File: src/rtl/alu_issue_stage.sv
// Issue/retire wrapper for a registered-operand ALU: commands queue in a FIFO, results return in order.
// Command to result takes at least 3 cycles. Issue is credit-gated on the 2-entry result buffer, and in_ready drops only when the command FIFO is full.

module alu_fifo #(
  parameter int W = 8,
  parameter int D = 2
) (
  input  logic         clk,
  input  logic         rst_n,
  input  logic         i_push_vld,
  input  logic [W-1:0] i_push_dat,
  input  logic         i_pop_vld,
  output logic         o_full,
  output logic         o_empty,
  output logic [W-1:0] o_head_dat
);
  localparam int AW = (D > 1) ? $clog2(D) : 1;

  logic [W-1:0]  r_mem [D];
  logic [AW-1:0] r_wr_ptr;
  logic [AW-1:0] r_rd_ptr;
  logic [AW:0]   r_count;

  // Storage is cleared on reset so the head reads as zero while empty.
  always_ff @(posedge clk or negedge rst_n) begin
    if (!rst_n) begin
      r_wr_ptr <= '0;
      r_rd_ptr <= '0;
      r_count  <= '0;
      for (int i = 0; i < D; i++) r_mem[i] <= '0;
    end else begin
      if (i_push_vld) begin
        r_mem[r_wr_ptr] <= i_push_dat;
        r_wr_ptr        <= r_wr_ptr + AW'(1);
      end
      if (i_pop_vld) r_rd_ptr <= r_rd_ptr + AW'(1);
      if (i_push_vld && !i_pop_vld)      r_count <= r_count + (AW+1)'(1);
      else if (!i_push_vld && i_pop_vld) r_count <= r_count - (AW+1)'(1);
    end
  end

  assign o_full     = (r_count == (AW+1)'(D));
  assign o_empty    = (r_count == '0);
  assign o_head_dat = r_mem[r_rd_ptr];
endmodule

module alu_issue_stage #(
  parameter int WIDTH    = 16,
  parameter int OP_WIDTH = 3,
  parameter int DEPTH    = 4
) (
  input  logic                clk,
  input  logic                rst_n,
  input  logic                in_valid,
  output logic                in_ready,
  input  logic [OP_WIDTH-1:0] in_op,
  input  logic [WIDTH-1:0]    in_a,
  input  logic [WIDTH-1:0]    in_b,
  output logic [WIDTH-1:0]    alu_a,
  output logic [WIDTH-1:0]    alu_b,
  output logic [OP_WIDTH-1:0] alu_op,
  input  logic [WIDTH-1:0]    alu_out,
  output logic                res_valid,
  input  logic                res_ready,
  output logic [WIDTH-1:0]    res_data,
  output logic [OP_WIDTH-1:0] res_op
);
  typedef struct packed {
    logic [OP_WIDTH-1:0] op;
    logic [WIDTH-1:0]    a;
    logic [WIDTH-1:0]    b;
  } cmd_t;

  typedef struct packed {
    logic [OP_WIDTH-1:0] op;
    logic [WIDTH-1:0]    data;
  } res_t;

  cmd_t w_cmd_in, w_cmd_head;
  res_t w_res_in, w_res_head;
  logic w_cmd_full, w_cmd_empty, w_cmd_push;
  logic w_res_full, w_res_empty, w_res_pop;
  logic [1:0] w_res_cnt;
  logic [2:0] w_used;
  logic w_fire;

  logic                r_inflight;
  logic [OP_WIDTH-1:0] r_alu_op;

  assign w_cmd_in   = '{op: in_op, a: in_a, b: in_b};
  assign in_ready   = !w_cmd_full;
  assign w_cmd_push = in_valid && !w_cmd_full;

  alu_fifo #(.W($bits(cmd_t)), .D(DEPTH)) u_cmd_fifo (
    .clk        (clk),
    .rst_n      (rst_n),
    .i_push_vld (w_cmd_push),
    .i_push_dat (w_cmd_in),
    .i_pop_vld  (w_fire),
    .o_full     (w_cmd_full),
    .o_empty    (w_cmd_empty),
    .o_head_dat (w_cmd_head)
  );

  // Slots committed to the result buffer after this edge: held, plus in flight, minus the one leaving now.
  assign w_res_pop = !w_res_empty && res_ready;
  assign w_res_cnt = {w_res_full, !w_res_empty && !w_res_full};
  assign w_used    = {1'b0, w_res_cnt} + {2'b0, r_inflight} - {2'b0, w_res_pop};
  assign w_fire    = !w_cmd_empty && (w_used < 3'd2);

  assign alu_a  = w_cmd_empty ? '0 : w_cmd_head.a;
  assign alu_b  = w_cmd_empty ? '0 : w_cmd_head.b;
  assign alu_op = r_alu_op;

  // r_alu_op only changes on fire, so it doubles as the retire tag for the inflight command.
  always_ff @(posedge clk or negedge rst_n) begin
    if (!rst_n) begin
      r_inflight <= 1'b0;
      r_alu_op   <= '0;
    end else begin
      r_inflight <= w_fire;
      if (w_fire) r_alu_op <= w_cmd_head.op;
    end
  end

  assign w_res_in = '{op: r_alu_op, data: alu_out};

  alu_fifo #(.W($bits(res_t)), .D(2)) u_res_fifo (
    .clk        (clk),
    .rst_n      (rst_n),
    .i_push_vld (r_inflight),
    .i_push_dat (w_res_in),
    .i_pop_vld  (w_res_pop),
    .o_full     (w_res_full),
    .o_empty    (w_res_empty),
    .o_head_dat (w_res_head)
  );

  assign res_valid = !w_res_empty;
  assign res_data  = w_res_head.data;
  assign res_op    = w_res_head.op;

  a_no_res_overflow: assert property (@(posedge clk) disable iff (!rst_n)
    !(r_inflight && w_res_full && !w_res_pop));
endmodule
File: config.mk
export PLATFORM = asap7
export DESIGN_NAME = alu_issue_stage
export DESIGN_NICKNAME = d
export VERILOG_FILES = /design/src/rtl/alu_issue_stage.sv
export SDC_FILE = /design/constraint.sdc
export NUM_CORES = 1
export LEC_CHECK = 0
export ABC_AREA = 1
export BUFFER_PORTS_ARGS = -buffer_cell BUFx2_ASAP7_75t_R
export CAP_MARGIN = 20
export CORE_AREA = 0.5 0.5 18 18.2
export CORNER = WC
export CTS_CLUSTER_DIAMETER = 8
export DETAILED_ROUTE_END_ITERATION = 10
export DIE_AREA = 0 0 18.5 18.7
export GPL_TIMING_DRIVEN = 0
export PLACE_DENSITY = 0.76
export SLEW_MARGIN = 20
export SYNTH_ARGS = -nofsm -noshare
export SYNTH_HDL_FRONTEND = slang
export SYNTH_SLANG_ARGS = --single-unit
File: constraint.sdc
# times in ps, capacitances in fF
create_clock -name clk -period 560 [get_ports clk]
set_clock_uncertainty 20 [all_clocks]
set_input_delay 84 -clock clk [delete_from_list [all_inputs] [get_ports clk]]
set_output_delay 84 -clock clk [all_outputs]
set_load 1 [all_outputs]
==> results of run 1 <==
-- sequential cells by signal, indices dropped and copies added, names as in the netlist --
signal	count
u_cmd_fifo.r_rd_ptr	2
u_res_fifo.r_mem	38
r_inflight	1
u_cmd_fifo.r_mem	140
u_res_fifo.r_wr_ptr	1
u_res_fifo.r_count	2
u_cmd_fifo.r_wr_ptr	2
u_cmd_fifo.r_count	3
alu_op	3
u_res_fifo.r_rd_ptr	1
-- cells in the mapped netlist --
library cell | n | area [um^2]
TIEHIx1 | 1 | 0.0437
NOR2x2 | 4 | 0.583
INVx1 | 15 | 0.656
OR2x2 | 1 | 0.0875
NAND2x1 | 45 | 3.94
AO21x1 | 282 | 24.7
NAND2x2 | 6 | 0.875
INVx2 | 2 | 0.117
FAx1 | 1 | 0.204
INVx3 | 2 | 0.146
XNOR2x2 | 1 | 0.160
AND3x1 | 1 | 0.0875
XOR2x2 | 7 | 1.12
AOI21x1 | 56 | 6.53
OA21x2 | 40 | 4.08
AND2x2 | 21 | 1.84
NAND3x2 | 1 | 0.292
NOR2x1 | 146 | 12.8
BUFx4f | 6 | 0.700
BUFx3 | 10 | 0.875
DFFASRHQNx1 | 193 | 73.2
BUFx2 | 48 | 3.50
NAND3x1 | 5 | 0.802
OAI21x1 | 8 | 0.933
AOI22x1 | 1 | 0.146
-- routing by layer --
metal | vias up | wire (um)
M3 | 789 | 1550
M1 | 3731 | -
M5 | 0 | 41
M6 | 0 | 0
M4 | 54 | 369
M7 | - | 0
M2 | 5609 | 1030
-- worst min-delay path: stages --
cell	delay, ps
BUFx2	24
BUFx2	34
AO21x1	33
-- final cells by class --
| class | instances | area [um^2] | share of cell area (%) |
|---|---|---|---|
| Buffer | 63 | 6.01 | 3.40 |
| Clock buffer | 18 | 3.57 | 2.02 |
| Clock inverter | 14 | 2.61 | 1.48 |
| Inverter | 19 | 0.991 | 0.561 |
| Multi-Input combinational cell | 626 | 59.2 | 33.5 |
| Sequential cell | 193 | 73.2 | 41.4 |
| Tap cell | 130 | 3.79 | 2.15 |
| Tie cell | 193 | 8.44 | 4.78 |
| Timing Repair Buffer | 238 | 18.9 | 10.7 |
-- timing repair --
item | CTS | global route
setup buffers | 7 | 4
hold buffers | 104 | 8
gates resized for setup | 36 | 13
hold endpoints to repair | 211 | 25
endpoints found under the setup margin | 44 | 43
pin swaps | 1 | 2
-- cell usage in the layout (no fill, tap or decap), drive strengths merged --
cell type,n
NAND2,51
BUF,319
INV,28
AOI22,1
TIEHI,193
DFFASRHQN,193
NOR2,150
CKINVDC,5
OAI21,8
OA21,40
XNOR2,1
FA,1
NAND3,6
AND3,1
AOI21,56
XOR2,7
OR2,1
AO21,282
AND2,21
-- per-stage QoR --
step | hold slack [ps] | TNS (ps) | power, W | worst slack (ps) | instances
final | 5.29 | 0 | 0.00197 | 2.61 | 1494
after global routing | 1.62 | -229 | 0.00204 | -13.6 | 1494
after CTS | 0.166 | -0.461 | 0.00196 | -0.461 | 1481
after detailed placement | 64.5 | -65.7 | 0.00168 | -45.1 | 1338
after global placement | 63.8 | -25970 | 0.00167 | -148 | 1335
after floorplan | 35.8 | 0 | 0.00146 | 5.19 | 1095
-- worst max path at each step --
| stage | start | end | cells after the start |
|---|---|---|---|
| after floorplan | u_cmd_fifo.r_count[0] | u_cmd_fifo.r_count[2] | 9 |
| after global placement | rst_n | u_res_fifo.r_mem[11] | 1 |
| after detailed placement | u_cmd_fifo.r_count[0] | u_cmd_fifo.r_count[2] | 9 |
| after CTS | u_cmd_fifo.r_rd_ptr[1] | alu_a[4] | 7 |
| after global routing | u_cmd_fifo.r_rd_ptr[0] | alu_a[8] | 6 |
| final | u_cmd_fifo.r_count[0] | alu_b[0] | 5 |
-- where the power goes --
group	internal [W]	leakage [nW]	switching [W]
Clock	0.000120	104	0.000132
Sequential	0.000563	464	0.000117
Combinational	0.000537	1010	0.000503
Total	0.00122	1580	0.000752
-- cell families (layout without fill, tap and decap cells) --
| logic type | Yosys count | in the layout | share of synthesized area, % |
|---|---|---|---|
| AND/OR/NAND/NOR | 230 | 230 | 15.4 |
| AO/OA/AOI/OAI | 387 | 387 | 26.3 |
| other | 1 | 193 | 0.0316 |
| adder cells (fa/ha/maj) | 1 | 1 | 0.148 |
| buffers and inverters | 83 | 352 | 4.33 |
| XOR/XNOR | 8 | 8 | 0.928 |
| flip-flops | 193 | 193 | 52.9 |
==> impl_metrics.csv, run 1 <==
group,metric,value,unit
outcome,status,"finished clean",
floorplan,initial_core_util,45.2,%
worst_setup_path,start_kind,"flop",
final_layout,fin_nets,1407,
final_layout,postLayoutCoreUtil,57.7,%
yosys,synth_cells,903,
worst_setup_path,r2r_slack,37,ps
hold_path,hold_end,"u_cmd_fifo.r_mem[107]",
cts,clk_latency,127,ps
cts,cts_root_buf,"BUFx4",
worst_setup_path,critPathCaptureType,"output port",
cts,cts_tree,"built",
job,drv_cap,0,
worst_setup_path,r2r_start,"u_cmd_fifo.r_count[0]",
sta,finalCritPeriodShare,99.5,%
drt,dr.pass1.iters,3,
drt,antenna_left,0,
worst_setup_path,path_cells,"NAND2x1 -> NOR2x2 -> BUFx4f -> AOI21x1 -> BUFx2",
global_routing,gr-max-usage-layer,"M2",
global_routing,use_m4,2.20,%
cts,clock_path_buffers,2,
worst_setup_path,max_stage_delay,101,ps
global_routing,grt_max_degree,55,
drt,routed_via_density,6.82,
sta,rsz0062_at_grt,"true",
yosys,synth-seq-cells,193,
floorplan,dieArea,346,um^2
worst_setup_path,cp.required,456,ps
sta,final-hold-violation-count,0,
worst_setup_path,worstReg2RegEnd,"u_cmd_fifo.r_count[2]",
worst_setup_path,cp_max_fo,10,
final_layout,area_growth_syn_to_layout,27.7,%
placement,finalWeightedCongestion,0.539,
final_layout,drive_above_1_share,30.9,%
sta,period_minus_slack,557,ps
worst_setup_path,arrival,453,ps
drt,drc_errors,0,
worst_setup_path,critical-path-top-delay-family,"flip-flops",
placement,portBuffers,110,
floorplan,die_h,18.7,um
cts,clkTransAtPathRegs,29,ps
cts,clock-sinks,193,
final_layout,finalInstanceArea,177,um^2
drt,finalWirelength,2990,um
worst_setup_path,reg2reg_depth,9,
worst_setup_path,critPathBufInv,2,
sta,worstMarginPinSlew,179,ps
worst_setup_path,crit_path_top_delay_cell,"DFFASRHQNx1",
drt,wire_per_inst,2.00,um
drt,first_iter_violations,211,
global_routing,use_m2,25.7,%
floorplan,row_count,65,
yosys,synth_area,138,um^2
final_layout,fillCellCount,1533,
floorplan,pin_count,111,
cts,numCtsBuffers,17,
power_and_ir_drop,ir_worst_vdd,3.56,mV
sta,fmax,1790,MHz
cts,htreeDepth,4,
hold_path,hp-start,"in_b[2]",
power_and_ir_drop,p_leak,1580,nW
global_routing,grt_pass1_vias,9416,
sta,report.final.slew_viol_count,0,
hold_path,hold_path.class,"input pin to flop",
drt,vias,10200,
global_routing,grt_overflow,0,
final_layout,num_antenna_cells,0,
floorplan,coreArea,306,um^2
sta,slew_headroom,43.9,%
hold_path,hold_depth,3,
yosys,yosys_warnings,1,
yosys,yosysSeqAreaShare,52.9,%
floorplan,die_w,18.5,um
power_and_ir_drop,power.density,11200,nW/um^2
worst_setup_path,crit_type,"flop to output port",
global_routing,m3_usage,22.7,%
yosys,yosysUniqueCellTypes,25,
yosys,avgSynthCellArea,0.153,um^2
placement,hpwl,2010,um
sta,setup-violations-final,0,
placement,placed_area,160,um^2
global_routing,grt_pass1_wl,4730,um
global_routing,grt_usage,10.7,%
(Power assumes the default switching activity.)
==> run 2: changes to the inputs <==
--- a/config.mk
+++ b/config.mk
@@ -5,16 +5,15 @@
 export SDC_FILE = /design/constraint.sdc
 export NUM_CORES = 1
 export LEC_CHECK = 0
-export ABC_AREA = 1
 export BUFFER_PORTS_ARGS = -buffer_cell BUFx2_ASAP7_75t_R
 export CAP_MARGIN = 20
-export CORE_AREA = 0.5 0.5 18 18.2
+export CORE_AREA = 0.5 0.5 18.3 18.5
 export CORNER = WC
 export CTS_CLUSTER_DIAMETER = 8
 export DETAILED_ROUTE_END_ITERATION = 10
-export DIE_AREA = 0 0 18.5 18.7
+export DIE_AREA = 0 0 18.8 19
 export GPL_TIMING_DRIVEN = 0
-export PLACE_DENSITY = 0.76
+export PLACE_DENSITY = 0.77
 export SLEW_MARGIN = 20
 export SYNTH_ARGS = -nofsm -noshare
 export SYNTH_HDL_FRONTEND = slang
==> impl_metrics.csv, run 2 <==
group,metric,value,unit
placement,dp_slack,-9.61,ps
worst_setup_path,critPathCaptureType,"output port",
floorplan,die_w,18.8,um
cts,clock_path_buffers,2,
sta,final-hold-violation-count,0,
power_and_ir_drop,power.internal,0.00132,W
global_routing,grt_pass1_wl,4920,um
drt,vias,10700,
worst_setup_path,arrival,470,ps
outcome,status,"finished, violations left",
yosys,yosys_warnings,1,
placement,finalWeightedCongestion,0.566,
drt,drc_errors,0,
floorplan,dieArea,357,um^2
drt,routed_via_density,6.73,
final_layout,post_layout_nonfiller_instances,1585,
cts,htreeDepth,4,
worst_setup_path,start_kind,"flop",
power_and_ir_drop,p_leak,1770,nW
final_layout,drive_above_1_share,34.5,%
yosys,yosysSeqAreaShare,50.8,%
power_and_ir_drop,switching_power,0.000738,W
worst_setup_path,cp_max_fo,6,
global_routing,use_m2,26.7,%
cts,clock-sinks,193,
yosys,yosysTopAreaCell,"DFFASRHQNx1",
worst_setup_path,cp.required,456,ps
final_layout,area_growth_syn_to_layout,27.6,%
power_and_ir_drop,pwr-share-seq,33.2,%
final_layout,regMostFlops,"u_cmd_fifo.r_mem",
yosys,synth_area_leaders,"DFFASRHQNx1, NOR2x1, AO21x1",
final_layout,fillCellCount,1531,
final_layout,postLayoutCoreUtil,58.3,%
cts,cts_tree,"built",
final_layout,mostFrequentLayoutCells,"BUFx2, DFFASRHQNx1, TIEHIx1",
sta,worstMarginPinSlew,96.3,ps
global_routing,use_m4,1.96,%
yosys,yosysMostFrequentCell,"DFFASRHQNx1",
final_layout,layout_commonest_cell,"BUFx2",
final_layout,fin_nets,1498,
sta,layout_setup_ws,-13.7,ps
yosys,yosys.area.top_type_share,50.8,%
floorplan,die_h,19,um
drt,dr.pass1.iters,4,
sta,finalCritPeriodShare,102,%
final_layout,finalInstanceArea,184,um^2
sta,setup-violations-final,32,
worst_setup_path,crit_type,"flop to output port",
placement,placed_area,166,um^2
power_and_ir_drop,combPwrFrac,55.3,%
yosys,synth_cells,991,
global_routing,gr-max-usage-layer,"M2",
placement,hpwl,2070,um
final_layout,largest_reg_flops,140,
power_and_ir_drop,p_clk_share,11.4,%
floorplan,row_count,66,
yosys,synth_ff_type,"DFFASRHQNx1",
worst_setup_path,critical_path.startpoint,"u_cmd_fifo.r_rd_ptr[0]",
sta,fmax,1740,MHz
outcome,violations,"setup timing",
yosys,async_flop_share,100,%
floorplan,initial_core_util,45.7,%
yosys,yosys-top-cells-count,"DFFASRHQNx1, NOR2x1, AO21x1",
sta,slew_headroom,69.9,%
drt,wire_per_inst,1.99,um
power_and_ir_drop,power.density,11200,nW/um^2
final_layout,multi_input_area,58.6,um^2
global_routing,grt_usage,10.9,%
sta,report.final.slew_viol_count,0,
drt,finalWirelength,3150,um
placement,portBuffers,109,
yosys,avgSynthCellArea,0.145,um^2
drt,first_iter_violations,176,
placement,dp.cells,1427,
yosys,yosysUniqueCellTypes,30,
global_routing,grt_pass1_vias,9652,
global_routing,m3_usage,22.9,%
cts,cts_root_buf,"BUFx4",
cts,clk_latency,130,ps
power_and_ir_drop,ir_worst_vdd,3.85,mV
final_layout,num_antenna_cells,0,
global_routing,grt_max_degree,54,
floorplan,coreArea,316,um^2
power_and_ir_drop,sw_frac_of_total,35.7,%
sta,rsz0062_at_grt,"true",
sta,period_minus_slack,574,ps
hold_path,hold_path.class,"input pin to async pin",
final_layout,largestRegisters,"u_cmd_fifo.r_mem: 140 flops, u_res_fifo.r_mem: 38 flops",
sta,hold_slack,10.9,ps
drt,antenna_left,0,
floorplan,pin_count,111,
cts,clkTransAtPathRegs,29,ps
worst_setup_path,r2r_start,"u_cmd_fifo.r_count[0]",
global_routing,grt_overflow,0,
final_layout,seqCellArea,73.2,um^2
yosys,synth-seq-cells,193,
yosys,synth_area,144,um^2
cts,numCtsBuffers,17,
job,drv_cap,0,
run 2: power groups by stage:
stage / combinational [W] / clock, W / sequential (W)
6_report: 0.00114 / 0.000236 / 0.000686
4_1_cts: 0.00113 / 0.000238 / 0.000685
2_1_floorplan: 0.000810 / 0 / 0.000681
3_5_place_dp: 0.00102 / 0 / 0.000694
5_1_grt: 0.00119 / 0.000247 / 0.000696
3_3_place_gp: 0.00101 / 0 / 0.000694
run 2: logic make-up (layout without fill, tap and decap cells):
logic type                 count (synthesis)  count (layout)  synth area share [%]
AOI/OAI and AO/OA                        314             314                  21.5
other                                      1             193                0.0304
adders and majority gates                  1               1                 0.142
DFF                                      193             193                  50.8
and+or+nand+nor                          294             294                  18.1
buffers and inverters                    180             450                  8.59
xor gates and xnor gates                   8               8                 0.901
run 2: worst paths after layout:
check,to,depth (start not counted),slack [ps]
hold reg to reg,u_cmd_fifo.r_mem[33],1,64
setup / recovery,alu_a[1],7,-14
hold / removal,alu_op[1],4,11
max in group asynchronous,u_cmd_fifo.r_mem[129],5,386
setup reg to reg,u_cmd_fifo.r_count[2],9,18
min in group clk,u_res_fifo.r_mem[8],4,15
run 2: timing repair:
item | 4_1_cts | 5_1_grt
pin swaps | 7 | 9
hold buffers | 96 | 13
setup endpoints to repair | 33 | 32
setup buffers | 12 | 1
gates cloned | 4 | 2
hold endpoints to repair | 209 | 41
run 2: worst max-delay path, stage by stage (launching register included):
cell,delay [ps]
DFFASRHQNx1,92
BUFx3,40
BUFx12f,32
BUFx6f,33
NAND2x1,14
OA211x2,56
OA21x2,39
BUFx3,28
run 2: routing by layer:
metal	vias up	share of wire, %	wire [um]
M1	3916	-	-
M2	5888	35	1090
M3	797	52	1630
M4	64	12	382
M5	0	1.5	48
M6	0	0	0
M7	-	0	0
run 2: final cells by class:
| class | instances | share of cell area (%) |
|---|---|---|
| Buffer | 73 | 5.58 |
| Clock buffer | 20 | 2.06 |
| Clock inverter | 10 | 0.642 |
| Inverter | 107 | 2.60 |
| Multi-Input combinational cell | 617 | 31.9 |
| Sequential cell | 193 | 39.8 |
| Tap cell | 132 | 2.09 |
| Tie cell | 193 | 4.59 |
| Timing Repair Buffer | 240 | 10.8 |
run 2: metrics by stage:
stage / TNS, ps / total power, W
after floorplan: 0 / 0.00149
after global placement: -27731 / 0.00170
after detailed placement: -9.61 / 0.00171
after CTS: -83.1 / 0.00205
after global routing: -703 / 0.00214
final: -318 / 0.00206
==> run 3: changes to the inputs <==
--- a/config.mk
+++ b/config.mk
@@ -7,11 +7,11 @@
 export LEC_CHECK = 0
 export BUFFER_PORTS_ARGS = -buffer_cell BUFx2_ASAP7_75t_R
 export CAP_MARGIN = 20
-export CORE_AREA = 0.5 0.5 18.3 18.5
+export CORE_AREA = 1.5 1.5 19.3 19.5
 export CORNER = WC
 export CTS_CLUSTER_DIAMETER = 8
 export DETAILED_ROUTE_END_ITERATION = 10
-export DIE_AREA = 0 0 18.8 19
+export DIE_AREA = 0 0 20.8 21
 export GPL_TIMING_DRIVEN = 0
 export PLACE_DENSITY = 0.77
 export SLEW_MARGIN = 20
==> impl_metrics.csv, run 3 (same netlist as run 2, synthesis figures left out) <==
group,metric,value,unit
drt,dr.pass1.iters,4,
cts,clock-sinks,193,
final_layout,mostFrequentLayoutCells,"BUFx2, DFFASRHQNx1, TIEHIx1",
drt,wire_per_inst,2.06,um
final_layout,seqCellArea,73.2,um^2
drt,vias,10500,
drt,wl_m3,1620,um
worst_setup_path,start_kind,"flop",
floorplan,dieArea,437,um^2
placement,portBuffers,109,
cts,cts_tree,"built",
job,drv_cap,0,
final_layout,fillCellCount,1514,
sta,finalCritPeriodShare,102,%
floorplan,coreArea,317,um^2
cts,clk_latency,128,ps
global_routing,grt_pass1_wl,5060,um
placement,placed_area,166,um^2
power_and_ir_drop,power,0.00206,W
worst_setup_path,cp.required,456,ps
drt,finalWirelength,3250,um
power_and_ir_drop,power.density,11200,nW/um^2
placement,hpwl,2210,um
global_routing,grt_pass1_vias,9724,
sta,fmax,1750,MHz
final_layout,drive_above_1_share,34.2,%
global_routing,grt_overflow,0,
placement,finalWeightedCongestion,0.563,
final_layout,regMostFlops,"u_cmd_fifo.r_mem",
final_layout,fin_nets,1488,
final_layout,largestRegisters,"u_cmd_fifo.r_mem: 140 flops, u_res_fifo.r_mem: 38 flops",
sta,layout_setup_ws,-11.2,ps
global_routing,grt_usage,9.06,%
outcome,status,"finished, violations left",
floorplan,die_h,21,um
cts,numCtsBuffers,17,
sta,rsz0062_at_grt,"true",
cts,clkTransAtPathRegs,29,ps
power_and_ir_drop,p_leak,1760,nW
hold_path,hold_path.class,"input pin to flop",
placement,dp.cells,1427,
final_layout,layout_commonest_cell,"BUFx2",
cts,htreeDepth,4,
sta,report.final.slew_viol_count,0,
worst_setup_path,cp_max_fo,6,
final_layout,post_layout_nonfiller_instances,1576,
final_layout,postLayoutCoreUtil,58.1,%
sta,worstMarginPinSlew,129,ps
cts,cts_root_buf,"BUFx4",
floorplan,row_count,66,
power_and_ir_drop,ir_worst_vdd,4.31,mV
worst_setup_path,arrival,467,ps
sta,slew_headroom,59.6,%
global_routing,grt_max_degree,55,
outcome,violations,"setup timing",
drt,first_iter_violations,285,
floorplan,initial_core_util,45.5,%
final_layout,area_growth_syn_to_layout,27.7,%
drt,wl_m4,393,um
sta,setup-violations-final,32,
worst_setup_path,crit_type,"flop to output port",
final_layout,multi_input_area,58.8,um^2
drt,drc_errors,0,
floorplan,die_w,20.8,um
sta,period_minus_slack,571,ps
final_layout,largest_reg_flops,140,
drt,wl_m2,1160,um
worst_setup_path,critPathCaptureType,"output port",
floorplan,pin_count,111,
cts,clock_path_buffers,2,
sta,final-hold-violation-count,0,
final_layout,num_antenna_cells,0,
final_layout,finalInstanceArea,184,um^2
drt,antenna_left,0,
drt,routed_via_density,6.68,
[run 3: cell types whose count changed in the layout (fill, tap and decap cells not counted), moves of 2 or more]
cell          change
INVx4             -2
NAND2x1           -2
BUFx6f            +3
INVx8             +2
BUFx12f           -2
NAND2x2           +2
BUFx3            -18
CKINVDCx8         +2
BUFx2             +4
CKINVDCx6p67      +2
[run 3: path summary, 6_finish.rpt]
| check | end | slack [ps] | startpoint | cells past startpoint |
|---|---|---|---|---|
| min | u_cmd_fifo.r_wr_ptr[1] | 7 | in_valid | 4 |
| max in group asynchronous | u_cmd_fifo.r_mem[89] | 373 | rst_n | 5 |
| min in group asynchronous | u_res_fifo.r_mem[31] | 8 | rst_n | 4 |
| max reg2reg | u_cmd_fifo.r_count[2] | 23 | u_cmd_fifo.r_count[1] | 9 |
| max | alu_b[7] | -11 | u_cmd_fifo.r_rd_ptr[0] | 7 |
| min reg2reg | u_cmd_fifo.r_mem[33] | 62 | u_cmd_fifo.r_mem[33] | 1 |
[run 3: repair_timing]
action,4_1_cts,5_1_grt
hold buffers,103,3
setup buffers,8,0
endpoints found under the setup margin,33,39
pin swaps,2,7
endpoints found under the hold margin,222,7
cloned,5,0
[run 3: area by class of cell]
type	instances	area share, %
multi-input combinational	617	31.9
sequential	193	39.8
buffer	72	5.56
timing repair buffer	231	10.2
tap	132	2.09
clock inverter	14	1.46
tie	193	4.59
clock buffer	17	1.83
inverter	107	2.60
[run 3: power breakdown]
group,leakage (nW),internal (W),switching [W]
Clock,100,0.000114,0.000134
Sequential,456,0.000559,0.000127
Combinational,1200,0.000633,0.000494
Total,1760,0.00131,0.000754
[run 3: metal layers]
| metal | GRT usage, % | share of wire [%] | vias to the layer above |
|---|---|---|---|
| M5 | 1.99 | 2.2 | 0 |
| M4 | 2.27 | 12 | 73 |
| M7 | 0 | 0 | - |
| M2 | 21.1 | 36 | 5818 |
| M3 | 18.8 | 50 | 742 |
| M6 | 0 | 0 | 0 |
| M1 | - | - | 3898 |
[run 3: stage by stage]
| step | hold WS [ps] | setup WS (ps) | setup TNS [ps] |
|---|---|---|---|
| 2_1_floorplan | 35.8 | 31.7 | 0 |
| 3_3_place_gp | 62.0 | -159 | -27194 |
| 3_5_place_dp | 62.9 | -15.0 | -15.0 |
| 4_1_cts | 0.0385 | -4.99 | -91.1 |
| 5_1_grt | 1.26 | -25.2 | -673 |
| 6_report | 7.03 | -11.2 | -251 |
[run 3: worst max-delay path, stage by stage, from the launching register on]
cell	delay, ps
DFFASRHQNx1	91
BUFx6f	39
BUFx12f	32
BUFx6f	33
NAND2x1	13
OA211x2	55
OA21x2	38
BUFx2	30
